[src/rtl/ex_div.sv]
// EX-stage M-extension divider (DIV/DIVU/REM/REMU), radix-2 restoring, one bit per cycle.
// Holds the pipeline through stallreq_o until a single-cycle ready_o pulse.
module ex_div #(
  parameter int unsigned XLEN = 32
) (
  input  logic            clk,
  input  logic            rst_n,
  input  logic            start_i,
  input  logic [1:0]      op_i,
  input  logic [XLEN-1:0] dividend_i,
  input  logic [XLEN-1:0] divisor_i,
  input  logic            flush_i,
  output logic [XLEN-1:0] result_o,
  output logic            ready_o,
  output logic            stallreq_o
);

  typedef enum logic [1:0] {S_IDLE, S_CALC, S_DONE} state_t;

  state_t          state_q, state_d;
  logic [5:0]      cnt_q, cnt_d;
  logic [XLEN:0]   rem_q, rem_d;
  logic [XLEN-1:0] quo_q, quo_d;
  logic [XLEN-1:0] dvd_q, dvd_d;
  logic [XLEN-1:0] dvs_q, dvs_d;
  logic            q_neg_q, q_neg_d;
  logic            r_neg_q, r_neg_d;
  logic [1:0]      op_q, op_d;

  logic            is_signed, a_neg, b_neg, ovf;
  logic [XLEN-1:0] a_abs, b_abs;
  logic [XLEN:0]   rem_sh, diff;
  logic [XLEN-1:0] q_fix, r_fix, res_d;

  always_comb begin
    state_d = state_q;
    cnt_d   = cnt_q;
    rem_d   = rem_q;
    quo_d   = quo_q;
    dvd_d   = dvd_q;
    dvs_d   = dvs_q;
    q_neg_d = q_neg_q;
    r_neg_d = r_neg_q;
    op_d    = op_q;

    is_signed = ~op_i[0];
    a_neg     = is_signed & dividend_i[XLEN-1];
    b_neg     = is_signed & divisor_i[XLEN-1];
    a_abs     = a_neg ? (~dividend_i + 1'b1) : dividend_i;
    b_abs     = b_neg ? (~divisor_i + 1'b1) : divisor_i;
    ovf       = is_signed && (dividend_i == {1'b1, {(XLEN-1){1'b0}}}) && (divisor_i == '1);

    rem_sh = {rem_q[XLEN-1:0], dvd_q[XLEN-1]};
    diff   = rem_sh - {1'b0, dvs_q};

    unique case (state_q)
      S_IDLE: begin
        if (start_i && !flush_i) begin
          op_d  = op_i;
          cnt_d = '0;
          // Special cases bypass CALC with their final values and no sign fix.
          if (divisor_i == '0) begin
            quo_d   = '1;
            rem_d   = {1'b0, dividend_i};
            q_neg_d = 1'b0;
            r_neg_d = 1'b0;
            state_d = S_DONE;
          end else if (ovf) begin
            quo_d   = {1'b1, {(XLEN-1){1'b0}}};
            rem_d   = '0;
            q_neg_d = 1'b0;
            r_neg_d = 1'b0;
            state_d = S_DONE;
          end else begin
            dvd_d   = a_abs;
            dvs_d   = b_abs;
            rem_d   = '0;
            quo_d   = '0;
            q_neg_d = a_neg ^ b_neg;
            r_neg_d = a_neg;
            state_d = S_CALC;
          end
        end
      end
      S_CALC: begin
        dvd_d = {dvd_q[XLEN-2:0], 1'b0};
        rem_d = diff[XLEN] ? rem_sh : diff;
        quo_d = {quo_q[XLEN-2:0], ~diff[XLEN]};
        cnt_d = cnt_q + 6'd1;
        if (cnt_q == 6'd31) state_d = S_DONE;
      end
      S_DONE: begin
        state_d = S_IDLE;
        cnt_d   = '0;
      end
      default: state_d = S_IDLE;
    endcase

    if (flush_i) begin
      state_d = S_IDLE;
      cnt_d   = '0;
    end

    // Result is formed from next-state values so it is registered on entry to DONE.
    q_fix = q_neg_d ? (~quo_d + 1'b1) : quo_d;
    r_fix = r_neg_d ? (~rem_d[XLEN-1:0] + 1'b1) : rem_d[XLEN-1:0];
    res_d = op_d[1] ? r_fix : q_fix;
  end

  always_ff @(posedge clk or negedge rst_n) begin
    if (!rst_n) begin
      state_q  <= S_IDLE;
      cnt_q    <= '0;
      rem_q    <= '0;
      quo_q    <= '0;
      dvd_q    <= '0;
      dvs_q    <= '0;
      q_neg_q  <= 1'b0;
      r_neg_q  <= 1'b0;
      op_q     <= '0;
      result_o <= '0;
      ready_o  <= 1'b0;
    end else begin
      state_q <= state_d;
      cnt_q   <= cnt_d;
      rem_q   <= rem_d;
      quo_q   <= quo_d;
      dvd_q   <= dvd_d;
      dvs_q   <= dvs_d;
      q_neg_q <= q_neg_d;
      r_neg_q <= r_neg_d;
      op_q    <= op_d;
      ready_o <= (state_d == S_DONE);
      if (state_d == S_DONE) result_o <= res_d;
    end
  end

  assign stallreq_o = !flush_i && (((state_q == S_IDLE) && start_i) || (state_q == S_CALC));

endmodule

[config.mk]
export PLATFORM = ihp-sg13g2
export DESIGN_NAME = ex_div
export DESIGN_NICKNAME = d
export VERILOG_FILES = /design/src/rtl/ex_div.sv
export SDC_FILE = /design/constraint.sdc
export NUM_CORES = 1
export LEC_CHECK = 0
export ABC_AREA = 0
export BUFFER_PORTS_ARGS = -buffer_cell sg13g2_buf_1
export CAP_MARGIN = 20
export CORE_UTILIZATION = 55
export CTS_CLUSTER_DIAMETER = 120
export DETAILED_ROUTE_END_ITERATION = 10
export GPL_ROUTABILITY_DRIVEN = 0
export HOLD_SLACK_MARGIN = 0.03
export PLACE_DENSITY = 0.83
export SLEW_MARGIN = 40
export SYNTH_ARGS = -nofsm -noshare
export SYNTH_HDL_FRONTEND = slang
export SYNTH_SLANG_ARGS = --single-unit
[constraint.sdc]
create_clock -name clk -period 3.57 [get_ports clk]
set_clock_uncertainty 0.05 [all_clocks]
set_input_delay 0.714 -clock clk [delete_from_list [all_inputs] [get_ports clk]]
set_output_delay 0.714 -clock clk [all_outputs]
set_load 0.1 [all_outputs]
==> impl_metrics.csv, run 1 <==
group,metric,value,unit
status,outcome,"finished with violations",
status,violations,"max-fanout violations",
floorplanning,ios,104,
power_and_ir_drop,p_leak,1209,nW
clock_network,cts_sinks,171,
global_route,track_usage,0.1274,
synthesis,synth_top_cell_by_area,"dfrbpq_1",
sta,tightest_slew,0.4420,ns
run,maxCapViolations,0,
clock_network,postCtsHoldBufs,0,
route,viasPerCell,6.888,
route,wl_per_cell,28.57,um
floorplanning,die_width,247.9,um
global_route,grt_pass1_vias,13570,
route,vias,14361,
worst_setup_path,path_cells,"xor2_1 -> nor4_2 -> nand3b_1 -> nor4_2 -> a221oi_1 -> buf_2 -> and2_1 -> buf_1 -> buf_1 -> and4_1 -> or3_1 -> nor4_2 -> and4_1 -> nand4_1 -> buf_4 -> buf_1 -> or4_1 -> o21ai_1 -> xnor2_1 -> nand2_1 -> a22oi_1",
placed_design,io_buffers,103,
sta,drv_slew,0,
power_and_ir_drop,comb_power_share,0.508,
route,routedLengthmetal2,28650,um
synthesis,netlist_area,24930,um^2
layout,final_area,27110,um^2
synthesis,yosysSeqAreaShare,0.3361,
clock_network,worstSkewPairLatency,0.38,ns
route,drtIter0Drc,1236,
power_and_ir_drop,power.internal,0.007168,W
worst_setup_path,endpoint_kind,"register",
placed_design,placed_cell_area,25410,um^2
route,wirelength,59560,um
synthesis,synthDistinctLibCells,36,
power_and_ir_drop,power_switching_share,0.4029,
power_and_ir_drop,p_seq_frac,0.325,
synthesis,synth-seq-cells,171,
worst_setup_path,arrival,3.58,ns
layout,stdcell_count,2085,
synthesis,yosysWarnings,1,
route,detail-route-antenna-nets,0,
sta,finalHoldViolCount,0,
synthesis,syn_nets,1965,
layout,area_growth,8.749,%
worst_setup_path,worst_path_max_delay_cell,"dfrbpq_1",
global_route,grt_first_pass_wirelength,93020,um
clock_network,cts_buffer_depth,3,
layout,drive_gt1_frac,0.04796,
sta,drv_fanout,1,
layout,nFillCells,2348,
sta,finalCritPeriodShare,0.9495,
hold_path,min_path_type,"reg -> reg",
floorplanning,start_util,0.5652,
synthesis,synth.area.top_cells,"dfrbpq_1 34%, a21oi_1 6.1%, o21ai_1 5.9%, nor2_1 5.7%, xnor2_1 5.6%",
layout,post-route-util,0.6146,
sta,period_minus_slack,3.390,ns
placed_design,place_hpwl,47710,um
floorplanning,die-area,61450,um^2
layout,nNetsFinal,2146,
global_route,antenna_found_initial,0,
synthesis,syn_inst,1895,
sta,max_freq,295.0,MHz
layout,num_antenna_cells,0,
route,metal4_length,6040,um
sta,hold-worst-slack,0.2335,ns
power_and_ir_drop,power.switching,0.004837,W
sta,relSlewSlack,0.8237,
worst_setup_path,critPathKind,"reg -> reg",
global_route,gr-total-overflow,0,
floorplanning,rows,55,
worst_setup_path,critPathMaxStageDelay,0.23,ns
route,post-route-drc-count,0,
floorplanning,fp.coreArea,44110,um^2
clock_network,htree_num_levels,5,
route,routed-wl-metal3,24750,um
clock_network,root_buffer,"buf_8",
global_route,grt_max_degree,17,
synthesis,avgSynthCellArea,13.15,um^2
power_and_ir_drop,power_density,442.9,nW/um^2
clock_network,clk_pin_slew,0.03,ns
sta,finalSetupViolCount,0,
route,dr.pass1.iters,5,
floorplanning,tapCellCount,0,
synthesis,yosys_most_used_dff,"dfrbpq_1",
power_and_ir_drop,clkPwrFrac,0.167,
worst_setup_path,crit_fanout,7,
worst_setup_path,cp-start-kind,"register",
clock_network,numCtsBuffers,49,
sta,tns,0,ns
power_and_ir_drop,peakVddDrop,24670,uV
clock_network,cts_tree,"done",
worst_setup_path,crit_required,3.76,ns
floorplanning,fp.dieH,247.9,um
synthesis,yosysTopAreaCellShare,0.3361,
placed_design,place_inst,2011,
per-layer routing:
metal | global-route usage | share of wire | up-vias
Metal5 | 0 | 0.0020 | -
Metal4 | 0.01761 | 0.10 | 19
Metal3 | 0.1871 | 0.42 | 865
Metal2 | 0.3208 | 0.48 | 6547
Metal1 | - | - | 6930
state kept, by name (all words and copies together), names as in the netlist:
register / count
ready_o: 1
r_neg_q: 1
dvs_q: 32
state_q: 1
rem_q: 32
result_o: 32
dvd_q: 32
op_q: 1
quo_q: 32
q_neg_q: 1
cnt_q: 6
cell usage in the layout (no fill, tap or decap), drive strengths merged:
| cell | n |
|---|---|
| a21o | 15 |
| a21oi | 168 |
| a221oi | 36 |
| a22oi | 68 |
| and2 | 42 |
| and3 | 14 |
| and4 | 10 |
| buf | 434 |
| dfrbpq | 171 |
| inv | 100 |
| mux2 | 13 |
| nand2 | 169 |
| nand2b | 45 |
| nand3 | 56 |
| nand3b | 10 |
| nand4 | 40 |
| nor2 | 196 |
| nor2b | 41 |
| nor3 | 51 |
| nor4 | 46 |
| o21ai | 162 |
| or2 | 15 |
| or3 | 9 |
| or4 | 20 |
| xnor2 | 96 |
| xor2 | 58 |
synth_stat cells, types with 20 or more instances:
cell and instances:
nand4_1 40, buf_2 51, nor3_1 49, xor2_1 58, nor2b_1 40, o21ai_1 162, and2_1 42, buf_1 166
inv_1 87, buf_4 27, or4_1 20, nor4_1 39, a22oi_1 68, xnor2_1 96, nand3_1 56, nor2_1 196
nand2b_1 43, a221oi_1 36, dfrbpq_1 171, nand2_1 167, a21oi_1 167
per-stage QoR:
step                      setup WS (ns)  power (W)
after floorplan                  0.3221   0.008445
after global placement          0.04937   0.009532
after detailed placement        -0.1409   0.009717
after CTS                       0.07602    0.01177
after global routing           -0.07809    0.01272
final                            0.1801    0.01201
cells by family after synthesis:
group	share of synthesized area
and+or+nand+nor	0.2736
AOI/OAI and AO/OA	0.1785
buffers and inverters	0.1126
DFF	0.3361
xor gates and xnor gates	0.08968
muxes	0.009463
critical path, delay by kind of cell (launching register included):
family / cells / cell delay [ns]
compound gates: 3 / 0.34
xor+xnor: 2 / 0.25
buf+inv: 5 / 0.64
flops: 1 / 0.23
simple gates: 11 / 1.74
what timing repair did:
item / 4_1_cts / 5_1_grt
endpoints found under the hold margin: 0 / 0
setup buffers: 0 / 14
resized for setup: 0 / 8
endpoints found under the setup margin: 0 / 21
worst paths after layout:
kind,slack (ns),cells past startpoint,to,start
max in group asynchronous,1.94,5,rem_q[17],rst_n
min reg2reg,0.23,2,dvd_q[11],dvd_q[11]
max reg2reg,0.18,21,result_o[22],rem_q[26]
max,0.18,21,result_o[22],rem_q[26]
min,0.23,2,dvd_q[11],dvd_q[11]
min in group asynchronous,0.54,1,quo_q[27],rst_n
final cells by class:
class	instances	area [um^2]	area share
clock buffers	49	1504	0.05548
repair buffers	385	2905	0.1072
multi-input cells	1380	13770	0.5080
clock inverters	11	59.88	0.002209
inverters	89	488.1	0.01800
flip-flops and latches	171	8381	0.3091
power groups by stage:
stage | Clock, W | Sequential (W) | Combinational [W]
final | 0.00200 | 0.00390 | 0.00610
after global routing | 0.00209 | 0.00394 | 0.00669
after CTS | 0.00200 | 0.00388 | 0.00589
after detailed placement | 0 | 0.00390 | 0.00582
after global placement | 0 | 0.00388 | 0.00565
after floorplan | 0 | 0.00359 | 0.00486
(Power assumes the default switching activity.)
==> run 2, diff against run 1 <==
Settings changed: CORE_UTILIZATION 55 to 45, PLACE_DENSITY 0.83 to 0.74.
==> impl_metrics.csv, run 2 (same netlist as run 1, synthesis figures left out) <==
group,metric,value,unit
status,outcome,"finished with violations",
status,violations,"max-fanout violations",
layout,drive_gt1_frac,0.04918,
route,vias,14241,
route,metal4_length,5045,um
power_and_ir_drop,p_leak,1821,nW
worst_setup_path,critPathBufInv,2,
floorplanning,tapCellCount,0,
clock_network,worstSkewPairLatency,0.38,ns
global_route,grt_first_pass_wirelength,93020,um
worst_setup_path,crit_required,3.77,ns
hold_path,worstHoldPathCells,2,
route,viasPerCell,6.866,
worst_setup_path,startpoint,"dvd_q[31]",
route,routedLengthmetal2,29300,um
floorplanning,start_util,0.4606,
layout,final_area,27050,um^2
route,post-route-drc-count,0,
worst_setup_path,crit_fanout,8,
sta,finalHoldViolCount,0,
sta,layout_setup_ws,0.1814,ns
floorplanning,die-area,73090,um^2
global_route,track_usage,0.1068,
route,routed-wl-metal3,25270,um
floorplanning,ios,104,
placed_design,placed_cell_area,25370,um^2
worst_setup_path,ff2ff_path_depth,18,
layout,nNetsFinal,2135,
hold_path,min_path_type,"reg -> reg",
global_route,grt_max_degree,17,
global_route,grt_pass1_vias,13541,
hold_path,hold_end,"result_o[10]",
hold_path,worstHoldStart,"result_o[10]",
sta,drv_fanout,1,
worst_setup_path,r2r_end,"result_o[25]",
floorplanning,rows,61,
worst_setup_path,r2r_start,"dvd_q[31]",
worst_setup_path,critPathKind,"reg -> reg",
worst_setup_path,endpoint_kind,"register",
worst_setup_path,cp-start-kind,"register",
placed_design,place_ws,-0.03242,ns
worst_setup_path,critPathMaxStageDelay,0.35,ns
route,wl_per_cell,28.83,um
placed_design,io_buffers,103,
clock_network,postCtsHoldBufs,0,
route,detail-route-antenna-nets,0,
sta,finalSetupViolCount,0,
route,drtIter0Drc,1321,
clock_network,cts_sinks,171,
clock_network,numCtsBuffers,49,
sta,hold-worst-slack,0.2360,ns
sta,relSlewSlack,0.8265,
worst_setup_path,critical_path.top_delay_family,"compound AO/OA/AOI/OAI gates",
worst_setup_path,reg2reg_setup_slack,0.18,ns
sta,max_freq,295.1,MHz
worst_setup_path,worst_path_max_delay_cell,"a221oi_1",
floorplanning,die_width,270.4,um
power_and_ir_drop,peakVddDrop,7620,uV
placed_design,place_inst,2003,
layout,layout_commonest_cell,"buf_1",
global_route,antenna_found_initial,0,
placed_design,place_hpwl,48040,um
clock_network,cts_tree,"done",
clock_network,cts_buffer_depth,3,
route,dr.pass1.iters,5,
sta,drv_slew,0,
worst_setup_path,path_common_cell,"a221oi_1",
layout,stdcell_count,2074,
layout,num_antenna_cells,0,
run,maxCapViolations,0,
sta,period_minus_slack,3.389,ns
clock_network,htree_num_levels,5,
worst_setup_path,path_cells,"nand2b_2 -> a221oi_1 -> a221oi_1 -> a221oi_1 -> a21oi_2 -> and2_2 -> o21ai_1 -> buf_4 -> nand2_2 -> a221oi_1 -> nand3b_1 -> or4_1 -> nor3_2 -> buf_1 -> and3_1 -> o21ai_1 -> a22oi_1 -> a21oi_1",
sta,tightest_slew,0.4350,ns
power_and_ir_drop,power_density,443.1,nW/um^2
layout,post-route-util,0.4998,
clock_network,root_buffer,"buf_8",
floorplanning,fp.dieH,270.4,um
clock_network,clk_pin_slew,0.04,ns
layout,area_growth,8.523,%
global_route,gr-total-overflow,0,
sta,finalCritPeriodShare,0.9492,
route,wirelength,59790,um
floorplanning,fp.coreArea,54120,um^2
layout,final_cell_mix,"343 x buf_1, 195 x nor2_1, 171 x dfrbpq_1",
worst_setup_path,arrival,3.59,ns
[run 2: cell count changes in the layout (fill, tap and decap cells not counted), moves of 2 or more]
cell	delta
buf_1	-15
dfrbpq_1	+2
buf_2	+3
buf_8	+2
dfrbpq_2	-2
[run 2: worst max-delay path by stage]
stage	end	slack, ns	depth (start not counted)
finish	result_o[25]	0.18	18
global route	result_o[30]	-0.004	17
floorplan	result_o[23]	0.32	22
global placement	result_o[27]	0.06	20
CTS	result_o[24]	0.11	19
detailed placement	result_o[27]	-0.03	20
[run 2: layer usage]
layer   up-vias  global-route usage  share of wire
Metal3      723              0.1637           0.42
Metal5        -                   0         0.0030
Metal2     6587              0.2656           0.49
Metal1     6903                   -              -
Metal4       28            0.008802          0.084
[run 2: cell type report]
class                           instances  area [um^2]
Timing Repair Buffer                  374         2856
Clock inverter                         11        59.88
Multi-Input combinational cell       1380        13770
Fill cell                            3213        27070
Sequential cell                       171         8377
Inverter                               89        488.1
Clock buffer                           49         1504
[run 2: per-stage QoR]
step                setup TNS, ns  total power [W]
floorplan                       0         0.008445
global placement                0         0.009568
detailed placement       -0.09194         0.009724
CTS                             0          0.01179
global route            -0.004222          0.01271
finish                          0          0.01199
[run 2: tightest hold or removal path, stage by stage, from the launching register on]
cell and delay [ns]:
dfrbpq_1 0.17, nand2_1 0.04, o21ai_1 0.04
[run 2: power by group]
part           internal (W)  total, W  switching [W]
logic               0.00235   0.00605        0.00370
clock network       0.00134   0.00203       0.000690
registers           0.00347   0.00390       0.000435
[run 2: repair_timing]
action                                  CTS  global route
endpoints found under the setup margin    0            16
gates resized for setup                   0             8
setup buffers                             0            11
==> run 3, diff against run 2 <==
Settings changed: BUFFER_PORTS_ARGS -buffer_cell sg13g2_buf_1 to not set, DONT_BUFFER_PORTS set to 1, PLACE_DENSITY 0.74 to 0.72.
==> impl_metrics.csv, run 3 (same netlist as run 1, synthesis figures left out) <==
group,metric,value,unit
sta,drv_slew,0,
clock_network,worstSkewPairLatency,0.38,ns
worst_setup_path,reg2reg_setup_slack,0.20,ns
sta,drv_fanout,1,
clock_network,htree_num_levels,5,
sta,hold-worst-slack,0.2325,ns
power_and_ir_drop,power_density,456.6,nW/um^2
floorplanning,tapCellCount,0,
global_route,grt_pass1_vias,12831,
sta,tightest_slew,0.4871,ns
floorplanning,fp.dieH,270.4,um
global_route,gr-total-overflow,0,
route,post-route-drc-count,0,
placed_design,io_buffers,0,
route,dr.pass1.iters,5,
layout,final_cell_mix,"196 x nor2_1, 195 x buf_1, 171 x dfrbpq_1",
sta,rsz0062_at_grt,"false",
sta,period_minus_slack,3.369,ns
clock_network,cts_buffer_depth,3,
layout,post-route-util,0.4814,
floorplanning,fp.coreArea,54120,um^2
worst_setup_path,critPathKind,"reg -> reg",
route,routedLengthmetal2,29200,um
power_and_ir_drop,power.internal,0.007173,W
power_and_ir_drop,comb_power_share,0.505,
power_and_ir_drop,power.switching,0.004721,W
power_and_ir_drop,p_seq_frac,0.326,
floorplanning,rows,61,
sta,tns,0,ns
clock_network,cts_tree,"done",
placed_design,place_inst,1866,
global_route,metal3_usage,0.1636,
sta,finalCritPeriodShare,0.9437,
worst_setup_path,cp-start-kind,"register",
global_route,grt_max_degree,172,
clock_network,cts_sinks,171,
power_and_ir_drop,clkPwrFrac,0.170,
global_route,grt.metal4_usage,0.006983,
power_and_ir_drop,power_switching_share,0.3968,
clock_network,root_buffer,"buf_8",
floorplanning,die_width,270.4,um
route,wl_per_cell,30.26,um
layout,area_growth,4.520,%
sta,finalSetupViolCount,0,
worst_setup_path,arrival,3.56,ns
layout,stdcell_count,1935,
route,metal4_length,3695,um
run,maxCapViolations,0,
global_route,antenna_found_initial,0,
layout,layout_commonest_cell,"nor2_1",
route,drtIter0Drc,1064,
layout,nNetsFinal,1996,
sta,finalHoldViolCount,0,
layout,num_antenna_cells,0,
global_route,top_usage_layer,"Metal2",
status,outcome,"finished with violations",
status,violations,"max-fanout violations",
power_and_ir_drop,p_leak,1877,nW
floorplanning,start_util,0.4606,
hold_path,min_path_type,"reg -> reg",
global_route,track_usage,0.1043,
route,routed-wl-metal3,25590,um
power_and_ir_drop,peakVddDrop,10320,uV
worst_setup_path,endpoint_kind,"register",
worst_setup_path,crit_required,3.76,ns
sta,max_freq,296.8,MHz
clock_network,clk_pin_slew,0.03,ns
layout,drive_gt1_frac,0.05633,
global_route,metal2_usage,0.2562,
route,wirelength,58560,um
route,viasPerCell,6.977,
worst_setup_path,crit_fanout,8,
clock_network,numCtsBuffers,49,
placed_design,place_hpwl,46340,um
floorplanning,ios,104,
floorplanning,die-area,73090,um^2
power_and_ir_drop,power,0.01190,W
global_route,grt_first_pass_wirelength,89810,um
route,detail-route-antenna-nets,0,
route,vias,13500,
sta,relSlewSlack,0.8057,
==> run 3: changes by cell type in the layout (fill, tap and decap cells not counted), sizes merged <==
cell,change
buf,-139
==> run 3: metrics by stage <==
stage,setup slack [ns],area [um^2]
global route,0.007982,26050
global placement,0.1128,24400
floorplan,0.3221,24930
detailed placement,-0.01420,24400
CTS,0.1595,25960
finish,0.2010,26050
==> run 3: repair_timing <==
item                       CTS  global route
setup buffers                0             9
setup endpoints to repair    0            17
resized for setup            0             5
hold buffers                 0             0
==> run 3: power by group through the flow <==
stage | Sequential, W | Combinational, W | Clock, W
3_5_place_dp | 0.00389 | 0.00579 | 0
2_1_floorplan | 0.00359 | 0.00486 | 0
6_report | 0.00387 | 0.00600 | 0.00202
5_1_grt | 0.00393 | 0.00658 | 0.00211
4_1_cts | 0.00387 | 0.00583 | 0.00202
3_3_place_gp | 0.00388 | 0.00568 | 0
==> run 3: worst max-delay path, cell delays in order, from the launching register on <==
cell and delay, ns:
dfrbpq_1 0.20, nand2b_2 0.17, a221oi_1 0.17, a221oi_1 0.14
a221oi_1 0.29, a21oi_2 0.19, and2_2 0.20, nor3_2 0.16
buf_1 0.16, buf_8 0.11, or4_1 0.09, nand4_1 0.18
or4_1 0.24, or4_1 0.18, nor3_2 0.12, buf_1 0.14
and3_1 0.16, a21oi_1 0.09, xnor2_1 0.11, a21oi_1 0.08
==> run 3: layout make-up <==
cell class	count	area [um^2]
multi-input combinational	1380	13760
clock buffer	49	1504
clock inverter	11	59.88
sequential	171	8377
inverter	89	488.1
timing repair buffer	235	1863
fill	3245	28070
==> run 3: final timing paths <==
| check | startpoint | end | cells after the start |
|---|---|---|---|
| max | dvd_q[31] | result_o[26] | 19 |
| min | dvd_q[8] | dvd_q[8] | 2 |
| max reg2reg | dvd_q[31] | result_o[26] | 19 |
| min reg2reg | dvd_q[8] | dvd_q[8] | 2 |
| max in group asynchronous | rst_n | rem_q[30] | 0 |
| min in group asynchronous | rst_n | dvd_q[1] | 0 |
==> run 3: per-layer routing <==
metal,vias to the layer above,part of all wire
Metal2,6316,0.50
Metal3,549,0.44
Metal1,6625,-
Metal5,-,0.0011
Metal4,10,0.063
